`src/rtl/pwm_fader.sv`:
```
// pwm_fader: eight-channel duty ramp sequencer sharing one add/compare unit across a per-tick scan.
module pwm_fader #(
  parameter int CNTR_BITS = 8,
  parameter int STEP_DIV  = 100000
) (
  input  logic                 clk,
  input  logic                 rst,
  input  logic                 cmd_valid,
  output logic                 cmd_ready,
  input  logic [2:0]           cmd_ch,
  input  logic [CNTR_BITS-1:0] cmd_target,
  input  logic [CNTR_BITS-1:0] cmd_step,
  output logic [CNTR_BITS-1:0] duty0,
  output logic [CNTR_BITS-1:0] duty1,
  output logic [CNTR_BITS-1:0] duty2,
  output logic [CNTR_BITS-1:0] duty3,
  output logic [CNTR_BITS-1:0] duty4,
  output logic [CNTR_BITS-1:0] duty5,
  output logic [CNTR_BITS-1:0] duty6,
  output logic [CNTR_BITS-1:0] duty7,
  output logic [7:0]           busy,
  output logic [7:0]           done
);
  localparam int CW = $clog2(STEP_DIV);
  typedef enum logic {IDLE, SCAN} state_t;
  state_t state, state_n;
  logic [CW-1:0] cnt;
  logic [2:0] idx;
  logic tick, accept, up;
  logic [CNTR_BITS-1:0] cur [8];
  logic [CNTR_BITS-1:0] tgt [8];
  logic [CNTR_BITS-1:0] stp [8];
  logic [CNTR_BITS-1:0] c, t, s, diff, nxt;
  assign tick = cnt == CW'(STEP_DIV - 1);
  assign cmd_ready = state == IDLE && !rst;
  assign accept = cmd_valid && cmd_ready;
  assign {duty7, duty6, duty5, duty4, duty3, duty2, duty1, duty0} =
    {cur[7], cur[6], cur[5], cur[4], cur[3], cur[2], cur[1], cur[0]};
  always_ff @(posedge clk)
    state <= rst ? IDLE : state_n;
  always_comb begin
    state_n = state == IDLE ? (tick ? SCAN : IDLE) : (idx == 3'd7 ? IDLE : SCAN);
  end
  // Differences are taken toward the target so a step can never overshoot or wrap.
  always_comb begin
    c = cur[idx];
    t = tgt[idx];
    s = stp[idx];
    up = c < t;
    diff = up ? t - c : c - t;
    nxt = (s == '0 || diff <= s) ? t : (up ? c + s : c - s);
  end
  always_ff @(posedge clk) begin
    if (rst) begin
      cnt <= '0;
      idx <= '0;
      busy <= '0;
      done <= '0;
      for (int i = 0; i < 8; i++) begin
        cur[i] <= '0;
        tgt[i] <= '0;
        stp[i] <= '0;
      end
    end else begin
      cnt <= tick ? '0 : cnt + CW'(1);
      idx <= state == SCAN ? idx + 3'd1 : 3'd0;
      done <= '0;
      if (accept) begin
        tgt[cmd_ch] <= cmd_target;
        stp[cmd_ch] <= cmd_step;
        busy[cmd_ch] <= cmd_target != cur[cmd_ch];
      end
      if (state == SCAN && c != t) begin
        cur[idx] <= nxt;
        if (nxt == t) begin
          busy[idx] <= 1'b0;
          done[idx] <= 1'b1;
        end
      end
    end
  end
endmodule

```
`config.mk`:
```
export PLATFORM = ihp-sg13g2
export DESIGN_NAME = pwm_fader
export DESIGN_NICKNAME = d
export VERILOG_FILES = /design/src/rtl/pwm_fader.sv
export SDC_FILE = /design/constraint.sdc
export NUM_CORES = 1
export LEC_CHECK = 0
export BUFFER_PORTS_ARGS = -buffer_cell sg13g2_buf_2
export CAP_MARGIN = 10
export CORE_ASPECT_RATIO = 0.9
export CORE_MARGIN = 22
export CORE_UTILIZATION = 30
export CTS_CLUSTER_DIAMETER = 200
export CTS_CLUSTER_SIZE = 7
export DETAILED_ROUTE_END_ITERATION = 16
export GPL_ROUTABILITY_DRIVEN = 0
export GPL_TIMING_DRIVEN = 0
export PLACE_DENSITY = 0.48
export SETUP_SLACK_MARGIN = 0.02
export SYNTH_ARGS = -nofsm -noshare
export SYNTH_HDL_FRONTEND = slang
export SYNTH_SLANG_ARGS = --single-unit
```
`constraint.sdc`:
```
create_clock -name clk -period 3.4 [get_ports clk]
set_input_delay 0.34 -clock clk [delete_from_list [all_inputs] [get_ports clk]]
set_output_delay 0.34 -clock clk [all_outputs]
set_load 0.01 [all_outputs]
```
### Word level (Yosys, flattened, before mapping)

Memory sizes are Yosys's and may differ from the RTL's. A register that Yosys moved wholly into a read port is not among the register bits.
Index checks and enable logic that the tools add are counted.

| operators by class | value |
|---|---|
| $add $sub $neg | 6 |
| multipliers | 0 |
| divide/modulo/power cells | 0 |
| magnitude comparators | 6 |
| eq/ne operators | 5 |
| shift-type cells | 0 |
| multiplexer cells | 35 |
| bitwise operators | 5 |
| reduce and logical (&&, ||, !) cells | 14 |

Operators with widths:

| cell | count |
|---|---|
| 8-bit two-way mux | 10 |
| 8-bit OR reduction | 3 |
| 8-bit subtractor | 3 |
| 3-bit two-way mux | 6 |
| 17-bit by 1-bit adder with 17-bit output (second input constant) | 1 |
| 17-bit equality test (second input constant) | 1 |
| 1-bit two-way mux | 16 |
| 8-bit != test | 2 |
| 8-bit adder | 1 |
| 8-bit bitwise AND | 1 |
| 8-bit bitwise mux | 1 |
| 8-bit equality test | 1 |
| 8-bit less-or-equal comparator | 1 |
| 8-bit zero test | 1 |
| 3-bit by 4-bit less-than comparator with 1-bit output (second input constant) | 2 |
| 8-bit less-than comparator | 1 |
| 8-bit NOT | 1 |
| 1-bit demux with 3-bit select | 2 |
| 3-bit by 1-bit greater-or-equal comparator with 1-bit output (second input constant) | 2 |
| 1-bit logical AND | 5 |
| 2-bit OR reduction | 2 |
| 3-bit by 1-bit adder with 3-bit output (second input constant) | 1 |
| 3-bit equality test (second input constant) | 1 |
| 1-bit NOT | 3 |
| 3 further kinds | 3 |

| storage, ports and cells | value |
|---|---|
| flip-flop bits (word level) | 37 |
| latch bits | 0 |
| bits in writable memories | 192 |
| memory bits (read-only) | 0 |
| memories | 3 |

Memories:

| name | depth | width | rd ports | clocked after memory_dff | write ports | RTL line | source |
|---|---|---|---|---|---|---|---|
| cur | 8 | 8 | 10 | 1 | 8 | 30 | `logic [CNTR_BITS-1:0] cur [8];` |
| stp | 8 | 8 | 1 | 1 | 8 | 32 | `logic [CNTR_BITS-1:0] stp [8];` |
| tgt | 8 | 8 | 1 | 1 | 8 | 31 | `logic [CNTR_BITS-1:0] tgt [8];` |

### Depth between registers and ports, before layout

Gate-level depths: netlist of run 1.

| depth | value |
|---|---|
| depth after elaboration | 10 |
| depth in mapped cells | 25 |
| depth with buffers taken out | 15 |

### Least setup slack after synthesis of run 1

No wires, ideal clock.

| timing path | value |
|---|---|
| kind | flip-flop to flip-flop |
| from | register idx[0] |
| to | memory cur[0][6] |
| library setup time | 0.122 ns |
| arrival time | 2.842 ns |
| required time | 3.278 ns |
| slack | 0.436 ns |
| stages on the path, launching flop included | 25 |
| buffers on the path | 9 |
| cells stage by stage | dfrbpq_1 -> buf_16 -> buf_16 -> mux2_1 -> mux4_1 -> nand3b_1 -> buf_2 -> nor3_1 -> a221oi_1 -> buf_2 -> o21ai_1 -> buf_4 -> a21o_1 -> buf_4 -> mux2_1 -> xnor2_1 -> a221oi_1 -> nor3_1 -> nand3_1 -> a22oi_1 -> buf_8 -> buf_16 -> mux2_1 -> buf_8 -> mux2_1 |

RTL lines:

| element | RTL line | source |
|---|---|---|
| start, declared | 28 | `logic [2:0] idx;` |
| start signal, assigned | 66 | `idx <= state == SCAN ? idx + 3'd1 : 3'd0;` |
| end, declared | 30 |  |

==> metrics.md, run 1 <==
| Metric | Value |
|---|---|
| # clock sinks | 229 |
| Pwr/cell area | about 220 mW/mm^2 |
| DRC viols | 0 |
| Multiplexer share of the synthesized area | between 15 and 20% |
| Tot GR Track Use | under 10% |
| Critical path launch point | idx[0] |
| CP peak stage delay | 0.31 ns |
| Seq pwr share | approximately half |
| Dominant cell type by area after synthesis | dfrbpq_1 |
| CP endpoint | cur[0][2] |
| Max-fanout violation count | 0 |
| Most Frequent Cell on Critical Path | buf_16 |
| Share of cells above drive strength 1 | around 14% |
| Die width | around 360 um |
| Static Leak | 3590 nW |
| Clock transition at path regs | 0.03 ns |
| Hpwl dp | 61.6 mm |
| Top FF cell, synth | dfrbpq_1 |
| Synth top area share | a little over two fifths |
| Mapped Area | 0.0265 sq mm |
| Largest family of logic cells by synthesized area | simple AND/OR/NAND/NOR gates |
| Ant. Diodes | 0 |
| Outcome | finished with violations |
| ANT nets after route | 0 |
| Net Sw Frac | about 17% |
| Final Instance Area | about 0.033 sq mm |
| MaxCap Viol Count | 0 |
| Maximum VDD drop | between 0.015 and 0.02 V |
| Yosys cell types | 40 |
| Worst hold slack | 0.278 ns |
| Later-pin clock latency in the skew report | 0.27 ns |
| Num CTS Buffers | 42 |
| Area Overhead vs Synth | 25.9% |
| I/O pin count | 103 |
| Clk_skew | about 0.0065 ns |
| Total iterations of the first detailed-routing run | 5 |
| Fin crit share | 105% |
| Achievable frequency | between 200 and 300 MHz |
| Flop2flop setup slack | -0.17 ns |
| Row count | between 70 and 80 |
| Final hold viol count | 0 |
| Htree depth | 3 |
| CP Class | reg -> reg |
| First-pass GRT wire length | between 100 and 150 mm |
| Vias in the first global route | approximately 13,000 |
| XOR/XNOR share of the synthesized area | ~3% |
| Sw power | 0.00123 W |
| Total wire length | slightly below 80 mm |
| Root buffer cell | buf_16 |
| Critical path peak fanout | 8 |
| CTS Hold Bufs | 0 |
| Logic pwr share | roughly 6.1% |
| Initial Util | a little under a third |
| CTS tree | built |
| Hold WC Path Type | in -> reg |
| GRT Residual Overflow | 0 |
| Largest net degree at the start of global routing | 9 |
| Die area | roughly 0.12 sq mm |
| Area fraction in compound gates after synthesis | ~8.4% |
| Worst r2r path cells | 28 |
| Min Tclk post-route | 3.57 ns |
| Cells after Synth | ~1,600 |
| Die H | around 330 um |
| TAP cells | 0 |
| CTS Buffer Depth | 3 |
| Antenna violations before repair | 0 |
| Nets | 2,090 |
| Average size of a mapped cell | between 15 and 20 sq um |
| PortBufs | 82 |
| CORE AREA | 0.0875 sq mm |
| Vias | about 13,000 |
| Setup ws final | -0.167 ns |
| RR Endpoint | cur[0][2] |
| Cell area after placement | ~0.030 sq mm |
| Failing checks | negative setup slack |
| Setup violations, final | just over 70 |
| Clock power frac | 42.5% |
| Reg-to-Reg Start | idx[0] |
| Initial DRC Count | about 760 |
| Kind of start point of the critical path | register |
| Simple-gate share of the synthesized area | 21.4% |
| Slew HR | 83.4% |
| Internal | between 0.005 and 0.006 W |
| Routed wire per std cell | 37.7 um |
| RSZ-0062 raised after global routing | yes |
| WP data required | approximately 3.6 ns |
| Sequential share of the synthesized area | between 40% and 50% |
| Synth area leaders | dfrbpq_1, mux2_1, mux4_1, nor2b_1, o21ai_1 |
| Routed vias/inst | around 6.1 |
| WP data arrival | approximately 3.7 ns |
| Final Max Slew Viols | 0 |
| Critical-path top delay cell | mux4_1 |
| Register bit total from synthesis | 229 |
| YS warnings | 1 |
| Worst Tran Pin Value | 0.417 ns |
| Nature of the critical path endpoint | register |
==> final cells by class <==
type | count | area (sq um)
clock buffers | 49 | 2220
multi-input cells | 1104 | 13300
flip-flops and latches | 229 | 11200
clock inverters | 1 | 7.26
plain buffers | 182 | 2160
fillers | 5533 | 54200
tie cells | 229 | 1660
inverters | 36 | 216
repair buffers | 244 | 2570
==> what timing repair did <==
action                     CTS  global route
pin swaps                   35            24
resized for setup          123            32
gates cloned                 0             0
setup endpoints to repair   80            80
setup buffers               60            10
==> through the flow <==
stage / cells / TNS, ns / util, % / setup WS (ns) / total power (W)
floorplan: 1786 / 0 / - / 0.436 / 0.00401
global placement: 1868 / -15.98 / 33.0 / -0.289 / 0.00411
detailed placement: 1962 / -127.33 / 33.8 / -1.87 / 0.00413
CTS: 2067 / -4.30 / 37.8 / -0.107 / 0.00722
global route: 2074 / -21.52 / 38.1 / -0.342 / 0.00739
finish: 2074 / -8.53 / 38.1 / -0.167 / 0.00722
==> critical path: cells and delay by family, from the launching register on <==
kind | cells | cell delay, ns
buffers and inverters | 13 | 1.22
AOI/OAI and AO/OA | 6 | 0.65
muxes | 3 | 0.62
and+or+nand+nor | 5 | 0.61
DFF | 1 | 0.20
xor gates and xnor gates | 1 | 0.16
==> synth_stat cells (all sizes together), types with 11 or more instances <==
cell type,number
nor4,18
inv,36
nand2,136
a21oi,43
xor2,13
nor2b,121
and3,17
nand4,20
xnor2,42
nand2b,99
mux4,38
nor3,29
dfrbpq,229
o21ai,117
a221oi,21
and2,33
nor2,88
or2,11
nand3,26
a21o,13
nand3b,18
mux2,161
buf,188
a22oi,26
==> cell usage in the layout, fill, tap and decap left out, types with 38 or more instances in the layout <==
cell,Yosys,layout
buf_1,127,244
tiehi,1,229
dfrbpq_1,229,227
mux2_1,161,151
nand2_1,134,133
nor2b_1,119,118
o21ai_1,117,117
buf_2,20,110
nand2b_1,99,99
nor2_1,87,80
buf_16,7,70
xnor2_1,42,42
mux4_1,38,38
==> per-layer routing <==
metal   global-route usage, %  vias up  wire length, um  part of all wire [%]
Metal1                      -     6346                -                     -
Metal2                   19.1     5944            37900                    48
Metal3                   15.4      279            38300                    49
Metal4                  0.170        2             1960                   2.5
Metal5                      0        -               19                 0.024
==> worst min-delay path by stage <==
stage / from / end / slack, ns / cells past startpoint
floorplan: tgt[3][5] / tgt[3][5] / 0.28 / 2
global placement: stp[6][1] / stp[6][1] / 0.29 / 2
CTS: cmd_target[2] / tgt[3][2] / 0.23 / 2
finish: cmd_target[2] / tgt[3][2] / 0.28 / 2
detailed placement: tgt[2][5] / tgt[2][5] / 0.29 / 2
global route: cmd_target[0] / tgt[7][0] / 0.24 / 2
==> flip-flops by register name, indices dropped and copies added, names as in the netlist <==
signal,flops
tgt,64
busy,8
state,1
done,8
cnt,17
idx,3
cur,64
stp,64
==> power by group through the flow <==
stage	combinational [W]	sequential [W]	clock, W
after detailed placement	0.000384	0.00374	0
after global placement	0.000365	0.00374	0
final	0.000438	0.00371	0.00307
after global routing	0.000478	0.00371	0.00320
after floorplan	0.000269	0.00374	0
after CTS	0.000425	0.00371	0.00308
==> cells by family (layout without fill, tap and decap cells) <==
kind of cell | count (synthesis) | count (layout)
and+or+nand+nor | 630 | 630
other | 1 | 229
AOI/OAI and AO/OA | 220 | 220
muxes | 199 | 199
buffers and inverters | 224 | 512
xor gates and xnor gates | 55 | 55
DFF | 229 | 229
(Power assumes the default switching activity.)
==> run 2: changes to the inputs <==
--- a/config.mk
+++ b/config.mk
@@ -18,4 +18,5 @@
 export PLACE_DENSITY = 0.48
 export SETUP_SLACK_MARGIN = 0.02
+export SKIP_CTS_REPAIR_TIMING = 1
 export SYNTH_ARGS = -nofsm -noshare
 export SYNTH_HDL_FRONTEND = slang
==> constraint.sdc (replaced) <==
create_clock -name clk -period 3.4 [get_ports clk]
set_input_delay 0.34 -clock clk [delete_from_list [all_inputs] [get_ports clk]]
set_output_delay 0.34 -clock clk [all_outputs]
set_load 0.005 [all_outputs]
==> run 2 against run 1 <==
Sequential power barely moved. Critical path type unchanged. Sequential share of layout area rose by 0.20 points. Via count fell by 0.55%. Clock-buffer cell count did not move. Hold slack got worse by 0.0039 ns. Maximum frequency fell by 0.22%. Flip-flop and latch count did not move. The run still ends with negative setup slack unresolved. Setup slack got worse by 0.0079 ns. Critical endpoint unchanged.
==> metrics.md, run 2 (same netlist as run 1, synthesis figures left out) <==
| Metric | Value |
|---|---|
| Initial Util | 30.3% (unchanged) |
| RSZ-0062 raised after global routing | yes |
| Fin crit share | 105% (+0.23 points) |
| Pwr/cell area | 218 mW/mm^2 (+0.75%) |
| Most Frequent Cell on Critical Path | buf_16 |
| PortBufs | 82 (unchanged) |
| First-pass GRT wire length | 108 mm (-1.6%) |
| Root buffer cell | buf_16 |
| Setup TNS | -8.24 ns (+0.294 ns) |
| GRT Residual Overflow | 0 (unchanged) |
| Initial DRC Count | 663 (-13%) |
| Antenna violations before repair | 0 (unchanged) |
| Most frequent cells in the layout | buf_1, tiehi, dfrbpq_1 |
| Later-pin clock latency in the skew report | 0.27 ns (about the same) |
| CP Class | reg -> reg |
| Hpwl dp | 61.6 mm (unchanged) |
| Tot GR Track Use | 8.50% (-0.11 points) |
| CTS Buffer Depth | 3 (unchanged) |
| Maximum VDD drop | 0.00680 V (-55%) |
| Die H | 326 um (unchanged) |
| I/O pin count | 103 (unchanged) |
| # clock sinks | 229 (unchanged) |
| Critical-path top delay cell | mux4_1 |
| Routed wire per std cell | 37.7 um (+0.26%) |
| Area Overhead vs Synth | 25.1% |
| TAP cells | 0 (unchanged) |
| Vias in the first global route | 12,812 (-1.9%) |
| Setup ws final | -0.175 ns (-0.00791 ns) |
| Die width | 357 um (unchanged) |
| ANT nets after route | 0 (unchanged) |
| DRC viols | 0 (unchanged) |
| Total power | 0.00723 W (+0.16%) |
| Fillers | 5,575 (+0.76%) |
| Largest net degree at the start of global routing | 9 (unchanged) |
| Multi-input gate area | 0.0133 sq mm (about the same) |
| WP data required | 3.55 ns (about the same) |
| Metal2 Wirelength | 38.0 mm (+0.26%) |
| Row count | 74 (unchanged) |
| Outcome | finished with violations |
| CTS tree | built |
| Htree depth | 3 (unchanged) |
| Critical path peak fanout | 8 (unchanged) |
| Final Instance Area | 0.0331 sq mm (-0.58%) |
| Die area | 0.116 sq mm (unchanged) |
| Failing checks | negative setup slack |
| Achievable frequency | 280 MHz (-0.22%) |
| CP Buf/Inv Count | 12 (-1) |
| CP peak stage delay | 0.32 ns (about the same) |
| Worst Tran Pin Value | 0.416 ns (-0.000801 ns) |
| Share of cells above drive strength 1 | 14.3% (about the same) |
| Total wire length | 77.8 mm (-0.32%) |
| Worst hold slack | 0.274 ns (-0.00386 ns) |
| Placed Cells | 1,962 (unchanged) |
| Nature of the critical path endpoint | register |
| Final hold viol count | 0 (unchanged) |
| Cell area after placement | 0.0296 sq mm (unchanged) |
| Top delay family on crit path | buffers and inverters |
| Max-fanout violation count | 0 (unchanged) |
| Total iterations of the first detailed-routing run | 5 (unchanged) |
| Biggest regs | cur: 64 flops, stp: 64 flops, tgt: 64 flops |
| Clk_skew | 0.00643 ns (-0.000104 ns) |
| Hold WC Path Type | in -> reg |
| Min Tclk post-route | 3.57 ns (+0.00791 ns) |
| Nets | 2,078 (-0.57%) |
| MaxCap Viol Count | 0 (unchanged) |
| Num CTS Buffers | 42 (unchanged) |
| CORE AREA | 0.0875 sq mm (unchanged) |
| Slew HR | 83.4% (about the same) |
| Final Max Slew Viols | 0 (unchanged) |
| Layout Cells excl Fill | 2,062 (-0.58%) |
| Kind of start point of the critical path | register |
| Clock transition at path regs | 0.03 ns (about the same) |
| Setup violations, final | 72 (unchanged) |
| Routed vias/inst | 6.06 (about the same) |
| WL Metal3 | 38.2 mm (-0.26%) |
| Ant. Diodes | 0 (unchanged) |
| Vias | 12,502 (-0.55%) |
| Routed wl Metal4 | 1.73 mm (-12%) |
| Sequential Area | 0.0112 sq mm (unchanged) |
| Commonest non-fill, non-tap cell in the layout | buf_1 |
| Static Leak | 3590 nW (about the same) |
| WP data arrival | 3.72 ns (about the same) |
==> run 2: per-layer routing <==
metal | GRT usage (%) | up-vias | part of all wire (%)
Metal1 | - | 6312 | -
Metal2 | 18.8 | 5954 | 49
Metal3 | 15.3 | 236 | 49
Metal4 | 0.141 | 0 | 2.2
Metal5 | 0 | - | 0
==> run 2: per-stage QoR <==
stage / setup slack, ns / util [%]
finish: -0.175 / 37.9
global route: -0.336 / 37.9
CTS: -1.87 / 36.3
detailed placement: -1.87 / 33.8
global placement: -0.289 / 33.0
floorplan: 0.436 / -
==> run 2: area by class of cell <==
| class | count | share of cell area [%] |
|---|---|---|
| Sequential cell | 229 | 33.9 |
| Multi-Input combinational cell | 1104 | 40.0 |
| Buffer | 184 | 6.56 |
| Timing Repair Buffer | 230 | 7.18 |
| Inverter | 36 | 0.657 |
| Clock inverter | 1 | 0.0219 |
| Clock buffer | 49 | 6.71 |
| Tie cell | 229 | 5.01 |
==> run 2: power by group <==
| group | switching, W | internal (W) | total [W] |
|---|---|---|---|
| clock network | 0.000978 | 0.00209 | 0.00308 |
| registers | 0.0000139 | 0.00370 | 0.00371 |
| logic | 0.000247 | 0.000197 | 0.000445 |
==> run 2: final timing paths <==
kind	start	to	slack [ns]	cells after the start
min reg2reg	stp[6][4]	stp[6][4]	0.30	2
min	cmd_target[2]	tgt[3][2]	0.27	2
max reg2reg	idx[0]	cur[0][2]	-0.17	27
max	idx[0]	cur[0][2]	-0.17	27
==> run 3: changes to the inputs <==
- clock period: 3.4 -> 3.7 ns (I/O delays scaled with it)
==> run 3 against run 2 <==
Hold slack gained 0.026 ns. The run now ends clean. Global-route usage unchanged. Highest routed layer is now Metal5. Maximum frequency shrank 0.15%. Critical path depth did not move. Register-to-register slack better by 0.29 ns. Non-clock buffer count decreased by 10. Combinational power fell by 12%.
==> metrics.md, run 3 (same netlist as run 1, synthesis figures left out) <==
| Metric | Value |
|---|---|
| Outcome | completed |
| WP data required | 3.85 ns (+0.30 ns) |
| Seq pwr share | 51.5% (+0.2 points) |
| Slew HR | 83.9% (+0.48 points) |
| Setup TNS | 0 ns (+8.24 ns) |
| First-pass GRT wire length | 108 mm (unchanged) |
| Critical path peak fanout | 8 (unchanged) |
| CTS tree | built |
| CTS Buffer Depth | 3 (unchanged) |
| Routed wire per std cell | 37.8 um (+0.26%) |
| CP Buf/Inv Count | 13 (+1) |
| Final hold viol count | 0 (unchanged) |
| MaxCap Viol Count | 0 (unchanged) |
| ANT nets after route | 0 (unchanged) |
| Area Overhead vs Synth | 23.7% |
| Max-fanout violation count | 0 (unchanged) |
| Hold WC Path Type | reg -> reg |
| HP Start | tgt[6][7] |
| CP peak stage delay | 0.21 ns (-0.11 ns) |
| Flop2flop setup slack | 0.12 ns (+0.29 ns) |
| Share of cells above drive strength 1 | 13.2% (-1.1 points) |
| Most Frequent Cell on Critical Path | buf_16 |
| Pwr/cell area | 202 mW/mm^2 (-7.3%) |
| Hpwl dp | 61.6 mm (unchanged) |
| RR Endpoint | cur[0][2] |
| Final Instance Area | 0.0328 sq mm (-1.1%) |
| Initial Util | 30.3% (unchanged) |
| Routed vias/inst | 6.07 (+0.13%) |
| Num CTS Buffers | 42 (unchanged) |
| Die width | 357 um (unchanged) |
| Worst Tran Pin Value | 0.404 ns (-0.0120 ns) |
| Sw power | 0.00113 W (-8.6%) |
| Antenna violations before repair | 0 (unchanged) |
| WP data arrival | 3.73 ns (about the same) |
| Hold EP | tgt[6][7] |
| Maximum VDD drop | 0.00481 V (-29%) |
| Die H | 326 um (unchanged) |
| Ant. Diodes | 0 (unchanged) |
| # clock sinks | 229 (unchanged) |
| Clk_skew | 0.00664 ns (+0.000207 ns) |
| Most frequent cells in the layout | tiehi, dfrbpq_1, buf_1 |
| Cell area after placement | 0.0296 sq mm (unchanged) |
| Final Max Slew Viols | 0 (unchanged) |
| Vias in the first global route | 12,812 (unchanged) |
| Clock transition at path regs | 0.03 ns (about the same) |
| Setup violations, final | 0 (-100%) |
| Static Leak | 3610 nW (+0.44%) |
| Htree depth | 3 (unchanged) |
| Logic pwr share | 5.9% (-0.2 points) |
| Root buffer cell | buf_16 |
| Reg-to-Reg Start | idx[0] |
| Place WS | -1.57 ns (+0.300 ns) |
| Later-pin clock latency in the skew report | 0.27 ns (about the same) |
| Min Tclk post-route | 3.58 ns (+0.00540 ns) |
| TAP cells | 0 (unchanged) |
| Commonest non-fill, non-tap cell in the layout | tiehi |
| Clock power frac | 42.6% (about the same) |
| Net Sw Frac | 17.1% (-0.045 points) |
| I/O pin count | 103 (unchanged) |
| Initial DRC Count | 700 (+5.6%) |
| Die area | 0.116 sq mm (unchanged) |
| PortBufs | 82 (unchanged) |
| Internal | 0.00549 W (-8.3%) |
| CORE AREA | 0.0875 sq mm (unchanged) |
| Hold depth | 2 (unchanged) |
| CP Class | reg -> reg |
| Total wire length | 77.7 mm (-0.22%) |
| Vias | 12,458 (-0.35%) |
| RSZ-0062 raised after global routing | yes |
| Top delay family on crit path | buffers and inverters |
| Biggest regs | cur: 64 flops, stp: 64 flops, tgt: 64 flops |
| Achievable frequency | 279 MHz (-0.15%) |
| Setup ws final | 0.120 ns (+0.295 ns) |
| Nature of the critical path endpoint | register |
| Total iterations of the first detailed-routing run | 5 (unchanged) |
| Row count | 74 (unchanged) |
| DRC viols | 0 (unchanged) |
| Nets | 2,068 (-0.48%) |
| Largest net degree at the start of global routing | 9 (unchanged) |
| Total power | 0.00663 W (-8.4%) |
| Fin crit share | 96.8% (-8.4 points) |
| Worst r2r path cells | 27 (unchanged) |
| Kind of start point of the critical path | register |
| Tot GR Track Use | 8.50% (unchanged) |
| GRT Residual Overflow | 0 (unchanged) |
| Critical-path top delay cell | a21o_1 |
==> run 3: cell type report <==
class / count / area, sq um
buffer: 185 / 2070
clock buffer: 49 / 2220
clock inverter: 1 / 7.26
fill: 5589 / 54800
inverter: 36 / 201
multi-input combinational: 1104 / 13200
sequential: 229 / 11200
tie: 229 / 1660
timing repair buffer: 219 / 2220
==> run 3: power groups by stage <==
stage	Sequential [W]	Combinational, W	Clock [W]
4_1_cts	0.00341	0.000354	0.00283
5_1_grt	0.00341	0.000425	0.00294
6_report	0.00341	0.000391	0.00283
2_1_floorplan	0.00343	0.000247	0
3_3_place_gp	0.00344	0.000334	0
3_5_place_dp	0.00344	0.000353	0
==> run 3: worst min-delay path: stages (launching register included) <==
cell and delay, ns:
dfrbpq_1 0.17, nand2b_1 0.04, o21ai_1 0.05
==> run 3: worst max path at each step <==
stage	start	end	slack [ns]	depth (start not counted)
after floorplan	idx[0]	cur[0][6]	0.74	24
after global placement	idx[2]	cur[3][2]	0.01	23
after detailed placement	idx[2]	cur[7][7]	-1.57	29
after CTS	idx[2]	cur[7][7]	-1.57	29
after global routing	idx[0]	cur[3][2]	-0.04	28
final	idx[0]	cur[0][2]	0.12	27
==> run 3: per-layer routing <==
layer	wire (um)	vias to the layer above	GRT usage, %	share of wire (%)
Metal5	41	-	0	0.053
Metal2	37600	5911	18.8	48
Metal1	-	6300	-	-
Metal3	38000	241	15.3	49
Metal4	1960	6	0.141	2.5
==> run 3: per-stage QoR <==
step	utilization [%]	hold slack, ns	cells
floorplan	-	0.275	1786
global placement	33.0	0.288	1868
detailed placement	33.8	0.291	1962
CTS	36.3	0.265	2012
global route	37.4	0.266	2052
finish	37.4	0.300	2052
